[config.mk]
export PLATFORM = asap7
export DESIGN_NAME = cache_bank_arbiter_flat
export DESIGN_NICKNAME = d
export VERILOG_FILES = /design/src/rtl/cache_bank_arbiter_if.sv /design/src/rtl/cache_bank_arbiter.sv /design/src/flat_wrapper.sv
export SDC_FILE = /design/constraint.sdc
export NUM_CORES = 1
export LEC_CHECK = 0
export BUFFER_PORTS_ARGS = -buffer_cell BUFx4_ASAP7_75t_R
export CAP_MARGIN = 40
export CORE_MARGIN = 1
export CORE_UTILIZATION = 46
export CORNER = TC
export CTS_CLUSTER_SIZE = 16
export DETAILED_ROUTE_END_ITERATION = 8
export PLACE_DENSITY = 0.86
export SLEW_MARGIN = 0
export SYNTH_ARGS = -nofsm -noshare
export SYNTH_HDL_FRONTEND = slang
export SYNTH_SLANG_ARGS = --single-unit
[constraint.sdc]
# times in ps, capacitances in fF
create_clock -name clk -period 807 [get_ports clk]
set_input_delay 161.4 -clock clk [delete_from_list [all_inputs] [get_ports clk]]
set_output_delay 161.4 -clock clk [all_outputs]
set_load 1 [all_outputs]
[src/rtl/cache_bank_arbiter_if.sv]
// Requester-side and bank-side signals of one cache bank arbiter instance.
interface cache_bank_arbiter_if #(
  parameter int unsigned NUM_REQ = 4,
  parameter int unsigned DATA_W  = 32,
  parameter int unsigned ADDR_W  = 8
);
  logic [NUM_REQ-1:0]        req;
  logic [NUM_REQ-1:0]        req_we;
  logic [NUM_REQ*ADDR_W-1:0] req_addr;
  logic [NUM_REQ*DATA_W-1:0] req_wdata;
  logic [NUM_REQ-1:0]        gnt;
  logic [NUM_REQ-1:0]        rvalid;
  logic [DATA_W-1:0]         rdata;
  logic                      rwritten;
  logic [NUM_REQ-1:0]        rvalid2;
  logic [DATA_W-1:0]         rdata2;
  logic                      rwritten2;
  logic [ADDR_W-1:0]         bank_addr_a;
  logic [ADDR_W-1:0]         bank_addr_b;
  logic [DATA_W-1:0]         bank_din_a;
  logic [DATA_W-1:0]         bank_din_b;
  logic                      bank_mem_write_a;
  logic                      bank_mem_write_b;
  logic [DATA_W-1:0]         bank_dout_a;
  logic [DATA_W-1:0]         bank_dout_b;
  logic                      bank_written_a;
  logic                      bank_written_b;

  modport slave (
    input  req, req_we, req_addr, req_wdata,
    input  bank_dout_a, bank_dout_b, bank_written_a, bank_written_b,
    output gnt, rvalid, rdata, rwritten, rvalid2, rdata2, rwritten2,
    output bank_addr_a, bank_addr_b, bank_din_a, bank_din_b,
    output bank_mem_write_a, bank_mem_write_b
  );

  modport master (
    output req, req_we, req_addr, req_wdata,
    output bank_dout_a, bank_dout_b, bank_written_a, bank_written_b,
    input  gnt, rvalid, rdata, rwritten, rvalid2, rdata2, rwritten2,
    input  bank_addr_a, bank_addr_b, bank_din_a, bank_din_b,
    input  bank_mem_write_a, bank_mem_write_b
  );
endinterface

[src/rtl/cache_bank_arbiter.sv]
// Round-robin arbiter granting up to two compatible requests per cycle onto a
// dual-port bank, returning read data to the owner one cycle later.
module cache_bank_arbiter #(
  parameter int unsigned NUM_REQ = 4,
  parameter int unsigned DATA_W  = 32,
  parameter int unsigned ADDR_W  = 8,
  parameter int unsigned ID_W    = 2
) (
  input logic                  clk,
  input logic                  reset,
  cache_bank_arbiter_if.slave  io_bus
);

  logic [ID_W-1:0]   r_rr_ptr;
  logic              r_tag_v_a;
  logic [ID_W-1:0]   r_tag_id_a;
  logic              r_tag_v_b;
  logic [ID_W-1:0]   r_tag_id_b;

  logic [ADDR_W-1:0] w_addr  [NUM_REQ];
  logic [DATA_W-1:0] w_wdata [NUM_REQ];
  logic              w_a_found;
  logic              w_b_found;
  logic [ID_W-1:0]   w_a_id;
  logic [ID_W-1:0]   w_b_id;
  logic [ID_W-1:0]   w_next_ptr;
  logic [NUM_REQ-1:0] w_gnt;

  always_comb begin : unpack
    for (int unsigned j = 0; j < NUM_REQ; j++) begin
      w_addr[j]  = io_bus.req_addr[j*ADDR_W +: ADDR_W];
      w_wdata[j] = io_bus.req_wdata[j*DATA_W +: DATA_W];
    end
  end

  // Scan from the pointer; A takes the first requester, B the next non-conflicting one.
  always_comb begin : select
    logic            v_a_found;
    logic            v_b_found;
    logic            v_conf;
    logic [ID_W-1:0] v_a_id;
    logic [ID_W-1:0] v_b_id;
    logic [ID_W-1:0] v_idx;
    logic [ID_W-1:0] v_last;
    int unsigned     v_sum;
    v_a_found = 1'b0;
    v_b_found = 1'b0;
    v_conf    = 1'b0;
    v_a_id    = '0;
    v_b_id    = '0;
    v_idx     = '0;
    v_last    = '0;
    v_sum     = 0;
    w_gnt     = '0;
    for (int unsigned k = 0; k < NUM_REQ; k++) begin
      v_sum = 32'(r_rr_ptr) + k;
      if (v_sum >= NUM_REQ) v_sum = v_sum - NUM_REQ;
      v_idx  = ID_W'(v_sum);
      v_conf = (w_addr[v_idx] == w_addr[v_a_id]) &&
               (io_bus.req_we[v_idx] || io_bus.req_we[v_a_id]);
      if (!reset && io_bus.req[v_idx]) begin
        if (!v_a_found) begin
          v_a_found    = 1'b1;
          v_a_id       = v_idx;
          v_last       = v_idx;
          w_gnt[v_idx] = 1'b1;
        end else if (!v_b_found && !v_conf) begin
          v_b_found    = 1'b1;
          v_b_id       = v_idx;
          v_last       = v_idx;
          w_gnt[v_idx] = 1'b1;
        end
      end
    end
    v_sum = 32'(v_last) + 1;
    if (v_sum >= NUM_REQ) v_sum = 0;
    w_next_ptr = ID_W'(v_sum);
    w_a_found  = v_a_found;
    w_b_found  = v_b_found;
    w_a_id     = v_a_id;
    w_b_id     = v_b_id;
  end

  // Unselected ports issue a harmless read of address 0.
  always_comb begin : bank_drive
    io_bus.bank_addr_a      = '0;
    io_bus.bank_din_a       = '0;
    io_bus.bank_mem_write_a = 1'b1;
    io_bus.bank_addr_b      = '0;
    io_bus.bank_din_b       = '0;
    io_bus.bank_mem_write_b = 1'b1;
    if (w_a_found) begin
      io_bus.bank_addr_a      = w_addr[w_a_id];
      io_bus.bank_din_a       = w_wdata[w_a_id];
      io_bus.bank_mem_write_a = ~io_bus.req_we[w_a_id];
    end
    if (w_b_found) begin
      io_bus.bank_addr_b      = w_addr[w_b_id];
      io_bus.bank_din_b       = w_wdata[w_b_id];
      io_bus.bank_mem_write_b = ~io_bus.req_we[w_b_id];
    end
  end

  always_ff @(posedge clk) begin : state
    if (reset) begin
      r_rr_ptr   <= '0;
      r_tag_v_a  <= 1'b0;
      r_tag_id_a <= '0;
      r_tag_v_b  <= 1'b0;
      r_tag_id_b <= '0;
    end else begin
      if (w_a_found) r_rr_ptr <= w_next_ptr;
      r_tag_v_a  <= w_a_found && !io_bus.req_we[w_a_id];
      r_tag_id_a <= w_a_id;
      r_tag_v_b  <= w_b_found && !io_bus.req_we[w_b_id];
      r_tag_id_b <= w_b_id;
    end
  end

  // Returns are suppressed while reset is held so nothing escapes the reset cycle.
  always_comb begin : returns
    io_bus.rvalid  = '0;
    io_bus.rvalid2 = '0;
    if (r_tag_v_a && !reset) io_bus.rvalid[r_tag_id_a]  = 1'b1;
    if (r_tag_v_b && !reset) io_bus.rvalid2[r_tag_id_b] = 1'b1;
  end

  assign io_bus.gnt       = w_gnt;
  assign io_bus.rdata     = io_bus.bank_dout_a;
  assign io_bus.rwritten  = io_bus.bank_written_a;
  assign io_bus.rdata2    = io_bus.bank_dout_b;
  assign io_bus.rwritten2 = io_bus.bank_written_b;

endmodule

[src/flat_wrapper.sv]
// flat-port wrapper written by rule: the top's interface ports become plain ports
module cache_bank_arbiter_flat 
#(
  parameter int unsigned NUM_REQ = 4,
  parameter int unsigned DATA_W  = 32,
  parameter int unsigned ADDR_W  = 8,
  parameter int unsigned ID_W    = 2
)
  (clk, reset, io_bus_req, io_bus_req_we, io_bus_req_addr, io_bus_req_wdata, io_bus_bank_dout_a, io_bus_bank_dout_b, io_bus_bank_written_a, io_bus_bank_written_b, io_bus_gnt, io_bus_rvalid, io_bus_rdata, io_bus_rwritten, io_bus_rvalid2, io_bus_rdata2, io_bus_rwritten2, io_bus_bank_addr_a, io_bus_bank_addr_b, io_bus_bank_din_a, io_bus_bank_din_b, io_bus_bank_mem_write_a, io_bus_bank_mem_write_b);
  cache_bank_arbiter_if #(.NUM_REQ(NUM_REQ), .DATA_W(DATA_W), .ADDR_W(ADDR_W)) io_bus_i ();
  input logic clk;
  input logic reset;
  input wire logic [$bits(io_bus_i.req)-1:0] io_bus_req;
  input wire logic [$bits(io_bus_i.req_we)-1:0] io_bus_req_we;
  input wire logic [$bits(io_bus_i.req_addr)-1:0] io_bus_req_addr;
  input wire logic [$bits(io_bus_i.req_wdata)-1:0] io_bus_req_wdata;
  input wire logic [$bits(io_bus_i.bank_dout_a)-1:0] io_bus_bank_dout_a;
  input wire logic [$bits(io_bus_i.bank_dout_b)-1:0] io_bus_bank_dout_b;
  input wire logic [$bits(io_bus_i.bank_written_a)-1:0] io_bus_bank_written_a;
  input wire logic [$bits(io_bus_i.bank_written_b)-1:0] io_bus_bank_written_b;
  output wire logic [$bits(io_bus_i.gnt)-1:0] io_bus_gnt;
  output wire logic [$bits(io_bus_i.rvalid)-1:0] io_bus_rvalid;
  output wire logic [$bits(io_bus_i.rdata)-1:0] io_bus_rdata;
  output wire logic [$bits(io_bus_i.rwritten)-1:0] io_bus_rwritten;
  output wire logic [$bits(io_bus_i.rvalid2)-1:0] io_bus_rvalid2;
  output wire logic [$bits(io_bus_i.rdata2)-1:0] io_bus_rdata2;
  output wire logic [$bits(io_bus_i.rwritten2)-1:0] io_bus_rwritten2;
  output wire logic [$bits(io_bus_i.bank_addr_a)-1:0] io_bus_bank_addr_a;
  output wire logic [$bits(io_bus_i.bank_addr_b)-1:0] io_bus_bank_addr_b;
  output wire logic [$bits(io_bus_i.bank_din_a)-1:0] io_bus_bank_din_a;
  output wire logic [$bits(io_bus_i.bank_din_b)-1:0] io_bus_bank_din_b;
  output wire logic [$bits(io_bus_i.bank_mem_write_a)-1:0] io_bus_bank_mem_write_a;
  output wire logic [$bits(io_bus_i.bank_mem_write_b)-1:0] io_bus_bank_mem_write_b;
  assign io_bus_i.req = io_bus_req;
  assign io_bus_i.req_we = io_bus_req_we;
  assign io_bus_i.req_addr = io_bus_req_addr;
  assign io_bus_i.req_wdata = io_bus_req_wdata;
  assign io_bus_i.bank_dout_a = io_bus_bank_dout_a;
  assign io_bus_i.bank_dout_b = io_bus_bank_dout_b;
  assign io_bus_i.bank_written_a = io_bus_bank_written_a;
  assign io_bus_i.bank_written_b = io_bus_bank_written_b;
  assign io_bus_gnt = io_bus_i.gnt;
  assign io_bus_rvalid = io_bus_i.rvalid;
  assign io_bus_rdata = io_bus_i.rdata;
  assign io_bus_rwritten = io_bus_i.rwritten;
  assign io_bus_rvalid2 = io_bus_i.rvalid2;
  assign io_bus_rdata2 = io_bus_i.rdata2;
  assign io_bus_rwritten2 = io_bus_i.rwritten2;
  assign io_bus_bank_addr_a = io_bus_i.bank_addr_a;
  assign io_bus_bank_addr_b = io_bus_i.bank_addr_b;
  assign io_bus_bank_din_a = io_bus_i.bank_din_a;
  assign io_bus_bank_din_b = io_bus_i.bank_din_b;
  assign io_bus_bank_mem_write_a = io_bus_i.bank_mem_write_a;
  assign io_bus_bank_mem_write_b = io_bus_i.bank_mem_write_b;
  cache_bank_arbiter #(.NUM_REQ(NUM_REQ), .DATA_W(DATA_W), .ADDR_W(ADDR_W), .ID_W(ID_W)) u_core (.clk(clk), .reset(reset), .io_bus(io_bus_i));
endmodule
; ---- After elaboration in Yosys (flattened, before gate mapping)
; Cells that the tools add are included.
[word_totals]
register_bits = 8
inputBits = 236
out_inout_bits = 160
[op_classes]
addsub = 8
order_cmp = 30
n_eq_ne = 3
muxes = 127
bitwise = 13
n_reduce_logical = 29
[ops]
columns = cell, n
row1 = $mux W32, 6
row2 = $mux W8, 18
row3 = $bmux W32 S2, 2
row4 = $bmux W8 S2, 8
row5 = $mux W2, 30
row6 = $mux W4, 12
row7 = $ge A3 B3 Y1 const B, 12
row8 = $lt A2 B3 Y1 const B, 11
row9 = $mux W1, 33
row10 = $bmux W1 S2, 12
row11 = $eq A8 B8 Y1, 3
row12 = $not A2 Y3, 8
row13 = $logic_and A1 B1 Y1, 19
row14 = $demux W1 S2, 6
row15 = $ge A2 B1 Y1 const B, 6
row16 = $or A4 B4 Y4, 3
row17 = $sub A2 B1 Y2 const B, 4
row18 = $logic_not A1 Y1, 7
row19 = $add A2 B1 Y3 const B, 2
row20 = $add A2 B2 Y3 const B, 2
row21 = $ge A2 B3 Y1 const B, 1
row22 = $logic_or A1 B1 Y1, 3
row23 = $not A1 Y1, 2

; ---- Longest topological paths before layout
; Gate-level depths: netlist of the first run.
[logic_depth]
depth_word = 30
mapped_depth = 18
depth_no_buf = 13

; ---- Least setup slack after synthesis of the first run
; OpenSTA, ideal clock, no wires.
[synth_timing]
path_kind = input-to-output
startpoint = input port io_bus_req[3]
endpoint = output port io_bus_bank_mem_write_b
t_arrival_ps = 675.4
required_ps = 645.6
setup_slack_ps = -29.8
cell_stages = 16
n_path_buf = 3
path_cell_list = BUFx2 > INVx1 > OR3x1 > NAND2x1 > BUFx2 > OR3x1 > OA211x2 > OR5x1 > OR4x1 > NAND2x1 > AND3x1 > XNOR2x2 > BUFx3 > OR3x1 > OA211x2 > OR3x1
[synth_via]
elab_chain_len = 27
[synth_rtl]
columns = item, line
row1 = start: declaration, flat_wrapper.sv:13  ; input wire logic [$bits(io_bus_i.req)-1:0] io_bus_req;
row2 = $bmux W1 S2, cache_bank_arbiter.sv:61  ; if (!reset && io_bus.req[v_idx]) begin
row3 = $mux W1 (not written as such), cache_bank_arbiter.sv:61
row4 = $logic_and A1 B1 Y1, cache_bank_arbiter.sv:61
row5 = $mux W2, cache_bank_arbiter.sv:61
row6 = $not A2 Y3 (not written as such), cache_bank_arbiter.sv:59  ; v_conf = (w_addr[v_idx] == w_addr[v_a_id]) &&
row7 = $bmux W8 S2, cache_bank_arbiter.sv:59
row8 = $mux W8 (not written as such) (2 in series), cache_bank_arbiter.sv:59
row9 = $eq A8 B8 Y1, cache_bank_arbiter.sv:59
row10 = [... 10 more ...], -
row11 = $logic_and A1 B1 Y1, cache_bank_arbiter.sv:67  ; end else if (!v_b_found && !v_conf) begin
row12 = $mux W2, cache_bank_arbiter.sv:67
row13 = $mux W2, cache_bank_arbiter.sv:62  ; if (!v_a_found) begin
row14 = $mux W2, cache_bank_arbiter.sv:61
row15 = $bmux W1 S2, cache_bank_arbiter.sv:100  ; io_bus.bank_mem_write_b = ~io_bus.req_we[w_b_id];
row16 = $mux W1 (not written as such), cache_bank_arbiter.sv:100
row17 = $not A1 Y1, cache_bank_arbiter.sv:100
row18 = $mux W1 *, cache_bank_arbiter.sv:97  ; if (w_b_found) begin
row19 = end: declaration, flat_wrapper.sv:33  ; output wire logic [$bits(io_bus_i.bank_mem_write_b)-1:0] io_bus_bank_mem_write_b;
; Mark *: on every way between the ends. The rest lies on a longest branch, timed or not. The select of a mux whose other input is x is not followed.

; ---- Final worst setup path of the first run
[layout_timing]
startpoint = input port io_bus_req[2]
endpoint = output port io_bus_bank_addr_b[5]
[layout_via]
elab_chain_len = 28
[layout_rtl]
columns = item, line
row1 = $bmux W1 S2, cache_bank_arbiter.sv:61
row2 = $mux W1 (not written as such), cache_bank_arbiter.sv:61
row3 = $logic_and A1 B1 Y1, cache_bank_arbiter.sv:61
row4 = $mux W2, cache_bank_arbiter.sv:61
row5 = $not A2 Y3 (not written as such), cache_bank_arbiter.sv:59
row6 = $bmux W8 S2, cache_bank_arbiter.sv:59
row7 = $mux W8 (not written as such) (2 in series), cache_bank_arbiter.sv:59
row8 = $eq A8 B8 Y1, cache_bank_arbiter.sv:59
row9 = [... 10 more ...], -
row10 = $logic_and A1 B1 Y1, cache_bank_arbiter.sv:67
row11 = $mux W2, cache_bank_arbiter.sv:67
row12 = $mux W2, cache_bank_arbiter.sv:62
row13 = $mux W2, cache_bank_arbiter.sv:61
row14 = $not A2 Y3 (not written as such), cache_bank_arbiter.sv:98  ; io_bus.bank_addr_b = w_addr[w_b_id];
row15 = $bmux W8 S2, cache_bank_arbiter.sv:98
row16 = $mux W8 (not written as such) (2 in series), cache_bank_arbiter.sv:98
row17 = $mux W8 *, cache_bank_arbiter.sv:97
row18 = end: declaration, flat_wrapper.sv:29  ; output wire logic [$bits(io_bus_i.bank_addr_b)-1:0] io_bus_bank_addr_b;
; Marks and branches as above.

==> results.ini, run 1 <==
[finish]
multi_input_area_sq_um = 99.3
diodes = 0
area_delta_synth_final_pct = 39.2
fillerInstances = 1175
seq_area_sq_um = 2.36
layout.nets = 1695
layout-drive-gt1-share = 0.637

[global_routing]
grt_usage = 0.152
grt_overflow_total = 0
grt_pass1_wl_microns = 6360
grt_max_degree = 77
grt_pass1_vias = 11831

[synth]
synth_area_per_cell_sq_um = 0.102
synthesis.nets = 1376
synth_top_area_share = 0.126
syn_inst = 1140
yosysMostFrequentCell = BUFx2
synth-seq-area-share = 0.0200
synth_ff_type = DFFHQNx1
async_flop_share = 0
ys_ff_latch = 8
synth_cell_types = 39
ys_top_cells_by_area = AOI211x1, OA21x2, AND2x2
syn_area_sq_um = 117
synth_commonest_cells = BUFx2, AND2x2, OA21x2, AO21x1, OA211x2
yosysTopAreaCell = AOI211x1
yosysWarnings = 1

[sta]
worstMarginPinSlew_ps = 136
timing.fmax_mhz = 1160
slew_viol_final = 0
period_minus_slack_ps = 863
final.period_utilization = 1.07
relSlewSlack = 0.575
rsz0062_at_grt = yes
finClkSkew_ps = 1.25
setup_viol = 41
hold_viol_final = 0
layout_setup_ws_ps = -56.3

[clock_network]
clkSlewWorstSetupHoldPaths_ps = 13
cts_tree = built
cts-htree-levels = 1
cts_buffer_depth = 2
cts_hold_buffers = 0
clk_latency_ps = 46
cts_num_sinks = 8
clock-root-buffer = BUFx4
numCtsBuffers = 3

[floorplan]
start_util = 0.469
die_area_sq_um = 321
row_count = 58
dieHeight_microns = 17.9
core_sq_um = 249
die_width_microns = 17.9
pin_count = 396

[power_and_ir_drop]
clkPwrFrac = 0.007
p_comb_frac = 0.976
powerDensity_nw_per_um2 = 10400
max-vdd-ir-drop_uv = 5090
p_int_uw = 934
switching_power_uw = 749
p_seq_frac = 0.017
power_leakage_uw = 0.160
power_switching_share = 0.445
totalPowerFinal_uw = 1680

[route]
wl_microns = 4290
num_vias = 13382
vias_per_cell = 8.50
post-route-drc-count = 0
dr.pass1.iters = 4
ant_nets = 0
wire_per_inst_microns = 2.73
drt_iter0_drc = 352

[setup_path]
cp.required_ps = 646
cp-start-kind = input pin
cp_max_fo = 7
crit_path_cell_trace = BUFx12f > BUFx4f > NAND2x1 > OA21x2 > OR4x1 > BUFx6f > OA211x2 > AO221x1 > OAI21x1 > XOR2x2 > OR5x1 > OR5x1 > AND2x2 > AO32x2 > BUFx12f > BUFx12f > BUFx12f > AOI211x1 > BUFx4f
crit_buf_inv = 7
critPathCaptureType = output port
r2r_setup_slack_ps = 181
crit_path_top_delay_cell = OR4x1
cp.arrival_ps = 702
slowest_delay_ps = 53
crit_type = in2out
crit_path_frequent_cell = BUFx12f
cpLargestDelayFamily = simple AND/OR/NAND/NOR gates

[outcome]
failed_checks = negative setup slack
status = complete, but fails checks

[place]
portBuffers = 263
gp_congestion = 0.631
place_ws_ps = -77.4
dp_hpwl_microns = 3080

[run]
drv_cap = 0

[min_path]
min_path_type = reg2reg

## logic make-up after synthesis
group	share of synthesized area
DFF	0.0200
AOI/OAI and AO/OA	0.527
and+or+nand+nor	0.281
xor gates and xnor gates	0.0318
buffers and inverters	0.140
## cell usage in the layout (no fill, tap or decap), types with 22 or more instances in the layout
cell,count
AND2x2,143
AO21x1,95
AOI211x1,84
AOI21x1,49
BUFx12f,22
BUFx3,153
BUFx4,220
BUFx4f,52
BUFx6f,44
INVx1,49
NAND2x1,55
NOR2x1,23
OA211x2,86
OA21x2,141
OR3x1,68
## power groups by stage
| stage | clock (uW) | sequential [uW] | combinational (uW) |
|---|---|---|---|
| after global placement | 0 | 27.6 | 1390 |
| after floorplan | 0 | 25.5 | 1020 |
| after global routing | 12.8 | 28.3 | 1690 |
| after CTS | 12.2 | 27.9 | 1590 |
| after detailed placement | 0 | 27.9 | 1410 |
| final | 12.1 | 27.9 | 1640 |
## flip-flops by register name (all words and copies together) (netlist names)
signal,flops
u_core.r_tag_v_b,1
u_core.r_tag_id_b,2
u_core.r_tag_id_a,2
u_core.r_tag_v_a,1
u_core.r_rr_ptr,2
## through the flow
stage	area, sq um	hold slack, ps	cells	util	TNS [ps]
6_report	162	144	1574	0.653	-2123
5_1_grt	162	148	1574	0.653	-2509
3_3_place_gp	150	134	1502	0.601	-2652
2_1_floorplan	117	96.7	1140	-	0
4_1_cts	160	143	1560	0.644	-1961
3_5_place_dp	150	133	1502	0.601	-2977
## tightest hold or removal path, cell delays in order (launching register included)
cell and delay (ps):
DFFHQNx2 70, BUFx6f 28, NOR2x2 12, BUFx3 22
AO32x1 23
## final cells by class
cell class / instances / share of cell area
timing repair buffer: 492 / 0.335
clock buffer: 4 / 0.00233
inverter: 54 / 0.0153
tap: 116 / 0.0208
multi-input combinational: 900 / 0.612
sequential: 8 / 0.0145
## routing by layer
layer,part of all wire,wire [microns],vias to the layer above,track usage
M6,0.0028,12,0,0.00387
M1,-,-,4753,-
M3,0.48,2070,1490,0.315
M7,0,0,-,0
M2,0.30,1280,6827,0.336
M5,0.043,185,38,0.0349
M4,0.17,747,274,0.0447
## worst paths after layout
kind / end / from / depth (start not counted)
setup / recovery: io_bus_bank_addr_b[5] / io_bus_req[2] / 19
hold / removal: u_core.r_rr_ptr[0] / u_core.r_rr_ptr[0] / 4
setup reg to reg: u_core.r_tag_v_b / u_core.r_rr_ptr[0] / 17
hold reg to reg: u_core.r_rr_ptr[0] / u_core.r_rr_ptr[0] / 4
## what timing repair did
action,4_1_cts,5_1_grt
setup endpoints to repair,45,45
setup buffers,33,11
pin swaps,57,39
resized for setup,130,26
gates cloned,21,5
Power figures use the tool's default switching activity.
==> inputs of run 2 (changes only) <==
CORE_ASPECT_RATIO = 1.1   (was not set)
==> results.ini, run 2 (synthesized netlist as in run 1, its figures left out) <==
[min_path]
hp-start = u_core.r_rr_ptr[0]
hold_path_end = u_core.r_rr_ptr[0]
min_path_type = reg2reg
hold_path_depth = 3  ; -1

[floorplan]
core_sq_um = 249  ; +0.16%
die_width_microns = 17.2  ; -4.1%
dieHeight_microns = 18.7  ; +4.3%
row_count = 61  ; +5.2%
start_util = 0.468  ; -0.000768
pin_count = 396  ; unchanged
die_area_sq_um = 321  ; about the same

[clock_network]
clkSlewWorstSetupHoldPaths_ps = 13  ; about the same
numCtsBuffers = 3  ; unchanged
cts_buffer_depth = 2  ; unchanged
cts_tree = built
cts-htree-levels = 1  ; unchanged
cts_num_sinks = 8  ; unchanged
cts_hold_buffers = 0  ; unchanged
clock-root-buffer = BUFx4
clk_latency_ps = 46  ; about the same

[sta]
final.period_utilization = 1.08  ; +0.00563
fin_setup_tns_ps = -2212  ; -88.5 ps
worstMarginPinSlew_ps = 181  ; +44.4 ps
timing.fmax_mhz = 1150  ; -0.52%
rsz0062_at_grt = yes
layout_setup_ws_ps = -60.9  ; -4.54 ps
setup_viol = 44  ; +7.3%
period_minus_slack_ps = 868  ; +4.54 ps
holdWs_ps = 146  ; +1.23 ps
hold_viol_final = 0  ; unchanged
relSlewSlack = 0.436  ; -0.139
finClkSkew_ps = 0.626  ; -0.624 ps
slew_viol_final = 0  ; unchanged

[setup_path]
r2r_setup_slack_ps = 167  ; -14 ps
critPathCaptureType = output port
cp.required_ps = 646  ; about the same
slowest_delay_ps = 47  ; -6 ps
crit_path_frequent_cell = BUFx6f
reg2regPathDepth = 18  ; +1
crit_path_cell_trace = BUFx12f > AND2x4 > AO21x2 > BUFx6f > OA211x2 > OR3x1 > OA211x2 > OR5x1 > OR4x1 > BUFx6f > AND2x2 > AO21x2 > AOI21x1 > BUFx6f > NOR2x2 > BUFx6f > BUFx6f > AOI21x1 > AOI211x1 > BUFx4
rr_startpoint = u_core.r_rr_ptr[0]
cp-start-kind = input pin
cp_max_fo = 9  ; +2
crit_path_top_delay_cell = OR5x1
cp.arrival_ps = 706  ; +5 ps
timing.rr.end = u_core.r_rr_ptr[1]
crit_type = in2out

[place]
place_ws_ps = -77.4  ; -0.0845 ps
dp_hpwl_microns = 3040  ; -1.2%
portBuffers = 263  ; unchanged
dpl.cell_count = 1504  ; +0.13%
gp_congestion = 0.694  ; +9.9%

[route]
ant_nets = 0  ; unchanged
drt_iter0_drc = 321  ; -8.8%
dr.pass1.iters = 4  ; unchanged
routedLengthm2_microns = 1200  ; -6.0%
post-route-drc-count = 0  ; unchanged
route.m3.wl_microns = 2110  ; +1.9%
wire_per_inst_microns = 2.65  ; -3.0%
wl_microns = 4170  ; -2.8%
num_vias = 13084  ; -2.2%
dr_wl_m4_microns = 647  ; -13%
vias_per_cell = 8.30  ; -2.4%

[finish]
layout-drive-gt1-share = 0.638  ; +0.00131
reg_top3 = u_core.r_rr_ptr x2, u_core.r_tag_id_a x2, u_core.r_tag_id_b x2
layout.nets = 1692  ; -0.18%
final_common_cell = BUFx4
utilization = 0.654  ; +0.00133
area_delta_synth_final_pct = 39.8
fin_cells = 1577  ; +0.19%
layout_common_cells = BUFx4, BUFx3, AND2x2, OA21x2, AO21x1
diodes = 0  ; unchanged

[power_and_ir_drop]
powerDensity_nw_per_um2 = 10400  ; about the same
max-vdd-ir-drop_uv = 4880  ; -4.3%
power_leakage_uw = 0.161  ; +0.89%

[global_routing]
grt_usage = 0.148  ; -0.00389
grt_overflow_total = 0  ; unchanged
grt_pass1_wl_microns = 6210  ; -2.4%
grt_max_degree = 77  ; unchanged
grt_pass1_vias = 11858  ; +0.23%

[outcome]
failed_checks = negative setup slack
status = complete, but fails checks

[run]
drv_cap = 0  ; unchanged

run 2: cell types whose count changed in the layout (fill, tap and decap cells not counted), moves of 3 or more:
cell,before,now
BUFx3,153,150
BUFx12f,22,30
BUFx4,220,229
BUFx4f,52,38
run 2: area by class of cell:
cell class,count,area [sq um]
multi-input cells,899,99.0
inverters,54,2.52
flip-flops and latches,8,2.36
clock buffers,4,0.379
fillers,1100,86.1
repair buffers,490,55.1
well taps,122,3.56
run 2: how the worst max path moves through the flow:
| stage | start | to | cells past startpoint |
|---|---|---|---|
| 6_report | io_bus_req[2] | io_bus_bank_din_b[19] | 20 |
| 5_1_grt | io_bus_req[2] | io_bus_bank_din_b[20] | 20 |
| 3_5_place_dp | io_bus_req[2] | io_bus_bank_mem_write_b | 18 |
| 3_3_place_gp | io_bus_req[2] | io_bus_bank_mem_write_b | 18 |
| 2_1_floorplan | io_bus_req[2] | io_bus_bank_mem_write_b | 16 |
| 4_1_cts | io_bus_req[2] | io_bus_bank_din_b[19] | 19 |
run 2: metal layers:
| metal | up-vias | global-route usage | part of all wire |
|---|---|---|---|
| M5 | 36 | 0.0380 | 0.049 |
| M7 | - | 0 | 0 |
| M2 | 6641 | 0.308 | 0.29 |
| M3 | 1352 | 0.324 | 0.50 |
| M4 | 313 | 0.0401 | 0.16 |
| M6 | 0 | 0.00228 | 0.0014 |
| M1 | 4742 | - | - |
run 2: timing repair:
| action | in CTS | in global routing |
|---|---|---|
| endpoints found under the setup margin | 45 | 45 |
| setup buffers | 39 | 13 |
| resized for setup | 123 | 22 |
| pin swaps | 50 | 43 |
| cloned | 16 | 2 |
run 2: metrics by stage:
step,total power [uW],cell area (sq um)
after floorplan,1050,117
after global placement,1430,150
after detailed placement,1440,150
after CTS,1640,161
after global routing,1740,163
final,1690,163
run 2: report_power, final:
part | internal (uW) | switching [uW] | total, uW
combinational | 917 | 730 | 1650
clock | 7.85 | 4.37 | 12.2
sequential | 21.8 | 8.67 | 30.5
run 2: worst max-delay path, delay by kind of cell:
family | cells | cell delay (ps)
AO/OA/AOI/OAI | 7 | 195
AND/OR/NAND/NOR | 6 | 177
buffers and inverters | 7 | 166
==> inputs of run 3 (changes only) <==
ABC_AREA = 1   (was not set)
CORE_UTILIZATION = 48   (was 46)
==> results.ini, run 3 <==
[setup_path]
cp-start-kind = input pin
cp-startpoint = io_bus_req[2]
crit_path_frequent_cell = AOI21x1
cp.required_ps = 646  ; about the same
crit_type = in2out
slowest_delay_ps = 31  ; -16 ps
reg2regPathDepth = 24  ; +6
rr_startpoint = u_core.r_rr_ptr[0]
crit_path_top_delay_cell = NAND3x1
cp.arrival_ps = 676  ; -31 ps
timing.rr.end = u_core.r_tag_v_b
critPathCaptureType = output port
r2r_setup_slack_ps = 186  ; +18 ps
cp_max_fo = 7  ; -2

[power_and_ir_drop]
powerDensity_nw_per_um2 = 9090  ; -12%
max-vdd-ir-drop_uv = 5280  ; +8.3%
power_leakage_uw = 0.179  ; +11%
totalPowerFinal_uw = 1700  ; +0.80%

[outcome]
status = complete, but fails checks
failed_checks = negative setup slack

[sta]
setup_viol = 41  ; -6.8%
slew_viol_final = 0  ; unchanged
rsz0062_at_grt = yes
timing.fmax_mhz = 1190  ; +3.7%
relSlewSlack = 0.373  ; -0.0628
hold_viol_final = 0  ; unchanged
worstMarginPinSlew_ps = 201  ; +20.1 ps
layout_setup_ws_ps = -30.1  ; +30.8 ps
period_minus_slack_ps = 837  ; -30.8 ps
final.period_utilization = 1.04  ; -0.0381
finClkSkew_ps = 0.545  ; -0.0809 ps
holdWs_ps = 134  ; -12.0 ps

[synth]
synth_compound_gate_area_share = 0.520  ; -0.00737
synth_top_area_share = 0.215  ; +0.0890
ys_ff_latch = 8  ; unchanged
synth-seq-area-share = 0.0164  ; -0.00365
yosysTopAreaCell = AOI21x1
ys_top_cells_by_area = AOI21x1, OAI21x1, AO21x1
syn_area_sq_um = 143  ; +22%
synth_cell_types = 35  ; -10%
synth_commonest_cells = AOI21x1, INVx1, AO21x1, NOR2x1, OAI21x1
yosysMostFrequentCell = AOI21x1
synthesis.nets = 1762  ; +28%
synth_fa_ha_area_frac = 0  ; unchanged
synth_comb_area_leader = compound AO/OA/AOI/OAI gates
synth-xor-area-share = 0.0135  ; -0.0183
synth_ff_type = DFFHQNx1
async_flop_share = 0  ; unchanged
synth-simple-area-share = 0.275  ; -0.00639
yosysWarnings = 1  ; unchanged
syn_inst = 1526  ; +34%
synth_area_per_cell_sq_um = 0.0935  ; -8.6%

[clock_network]
numCtsBuffers = 3  ; unchanged
cts_tree = built
clock-root-buffer = BUFx4
cts-htree-levels = 1  ; unchanged
clkSlewWorstSetupHoldPaths_ps = 13  ; about the same
clk_latency_ps = 46  ; about the same
cts_num_sinks = 8  ; unchanged
cts_hold_buffers = 0  ; unchanged
cts_buffer_depth = 2  ; unchanged

[min_path]
min_path_type = reg2reg
hp-start = u_core.r_rr_ptr[1]
hold_path_end = u_core.r_rr_ptr[1]
hold_path_depth = 3  ; unchanged

[global_routing]
grt_max_degree = 89  ; +16%
grt_pass1_vias = 13855  ; +17%
grt_overflow_total = 0  ; unchanged
grt_usage = 0.149  ; +0.00166
grt_pass1_wl_microns = 7270  ; +17%

[floorplan]
dieHeight_microns = 20.1  ; +7.4%
die_width_microns = 18.4  ; +7.3%
row_count = 66  ; +8.2%
start_util = 0.489  ; +0.0210
pin_count = 396  ; unchanged
die_area_sq_um = 370  ; +15%
core_sq_um = 292  ; +17%

[route]
wl_microns = 4790  ; +15%
wire_per_inst_microns = 2.44  ; -7.7%
ant_nets = 0  ; unchanged
post-route-drc-count = 0  ; unchanged
vias_per_cell = 7.67  ; -7.6%
num_vias = 15049  ; +15%
drt_iter0_drc = 227  ; -29%
dr.pass1.iters = 4  ; unchanged

[finish]
layout.nets = 2067  ; +22%
diodes = 0  ; unchanged
reg_top3 = u_core.r_rr_ptr x2, u_core.r_tag_id_a x2, u_core.r_tag_id_b x2
finalInstanceArea_sq_um = 187  ; +15%
layout_common_cells = AOI21x1, BUFx4, INVx1, AO21x1, NOR2x1
area_delta_synth_final_pct = 31.4
fillerInstances = 1403  ; +28%
layout-drive-gt1-share = 0.327  ; -0.311
final_common_cell = AOI21x1
multi_input_area_sq_um = 116  ; +18%
seq_area_sq_um = 2.35  ; -0.62%

[place]
portBuffers = 263  ; unchanged
gp_congestion = 0.610  ; -12%
dp_hpwl_microns = 3680  ; +21%
placed_cell_area_sq_um = 177  ; +18%

[run]
drv_cap = 0  ; unchanged

## run 3: changes by cell type in the layout (fill, tap and decap cells not counted), sizes merged, moves of 79 or more
| cell | previous run | this run |
|---|---|---|
| NAND2 | 59 | 142 |
| NOR2 | 25 | 176 |
| OA211 | 86 | 7 |
| INV | 54 | 230 |
| AOI211 | 84 | 1 |
| AND2 | 146 | 22 |
| AO21 | 101 | 199 |
| AOI21 | 49 | 263 |
| OAI21 | 11 | 164 |
| OA21 | 141 | 20 |
## run 3: cells by family (layout without fill, tap and decap cells)
| logic type | Yosys count | in the layout |
|---|---|---|
| AOI/OAI and AO/OA | 680 | 680 |
| buffers and inverters | 417 | 721 |
| and+or+nand+nor | 409 | 409 |
| xor gates and xnor gates | 12 | 12 |
| DFF | 8 | 8 |
## run 3: worst max-delay path, delay by kind of cell
family / cells / cell delay, ps
buf+inv: 8 / 191
compound gates: 9 / 178
simple gates: 8 / 133
## run 3: layout make-up
type,instances,share of cell area
well taps,132,0.0205
flip-flops and latches,8,0.0125
inverters,230,0.0548
repair buffers,487,0.289
clock buffers,4,0.00202
multi-input cells,1101,0.621
## run 3: how the worst max path moves through the flow
stage / end / slack [ps]
5_1_grt: io_bus_bank_din_b[6] / -42
4_1_cts: io_bus_bank_din_b[21] / -21
6_report: io_bus_bank_din_b[6] / -30
2_1_floorplan: io_bus_bank_din_b[10] / -0.4
3_3_place_gp: io_bus_bank_din_b[31] / -36
3_5_place_dp: io_bus_bank_din_b[28] / -45
## run 3: stage by stage
stage,util,setup WS [ps],setup TNS [ps],cells
6_report,0.643,-30.1,-930,1962
3_3_place_gp,0.607,-36.5,-1231,1911
2_1_floorplan,-,-0.440,-8.80,1526
5_1_grt,0.643,-41.9,-1467,1962
3_5_place_dp,0.607,-44.5,-1605,1911
4_1_cts,0.634,-21.5,-635,1952
## run 3: timing repair
item	4_1_cts	5_1_grt
gates resized for setup	108	37
setup buffers	21	6
gates cloned	16	4
pin swaps	76	69
endpoints found under the setup margin	41	43
## run 3: where the power goes
group	internal, uW	total [uW]	switching (uW)
clock network	7.84	12.0	4.16
logic	762	1670	903
registers	20.9	26.4	5.45
total	790	1700	913
## run 3: layer usage
| metal | wire length [microns] | up-vias | global-route usage |
|---|---|---|---|
| M1 | - | 5552 | - |
| M4 | 748 | 312 | 0.0334 |
| M5 | 253 | 28 | 0.0425 |
| M6 | 4 | 0 | 0.00272 |
| M7 | 0 | - | 0 |
| M2 | 1390 | 7709 | 0.324 |
| M3 | 2400 | 1448 | 0.318 |
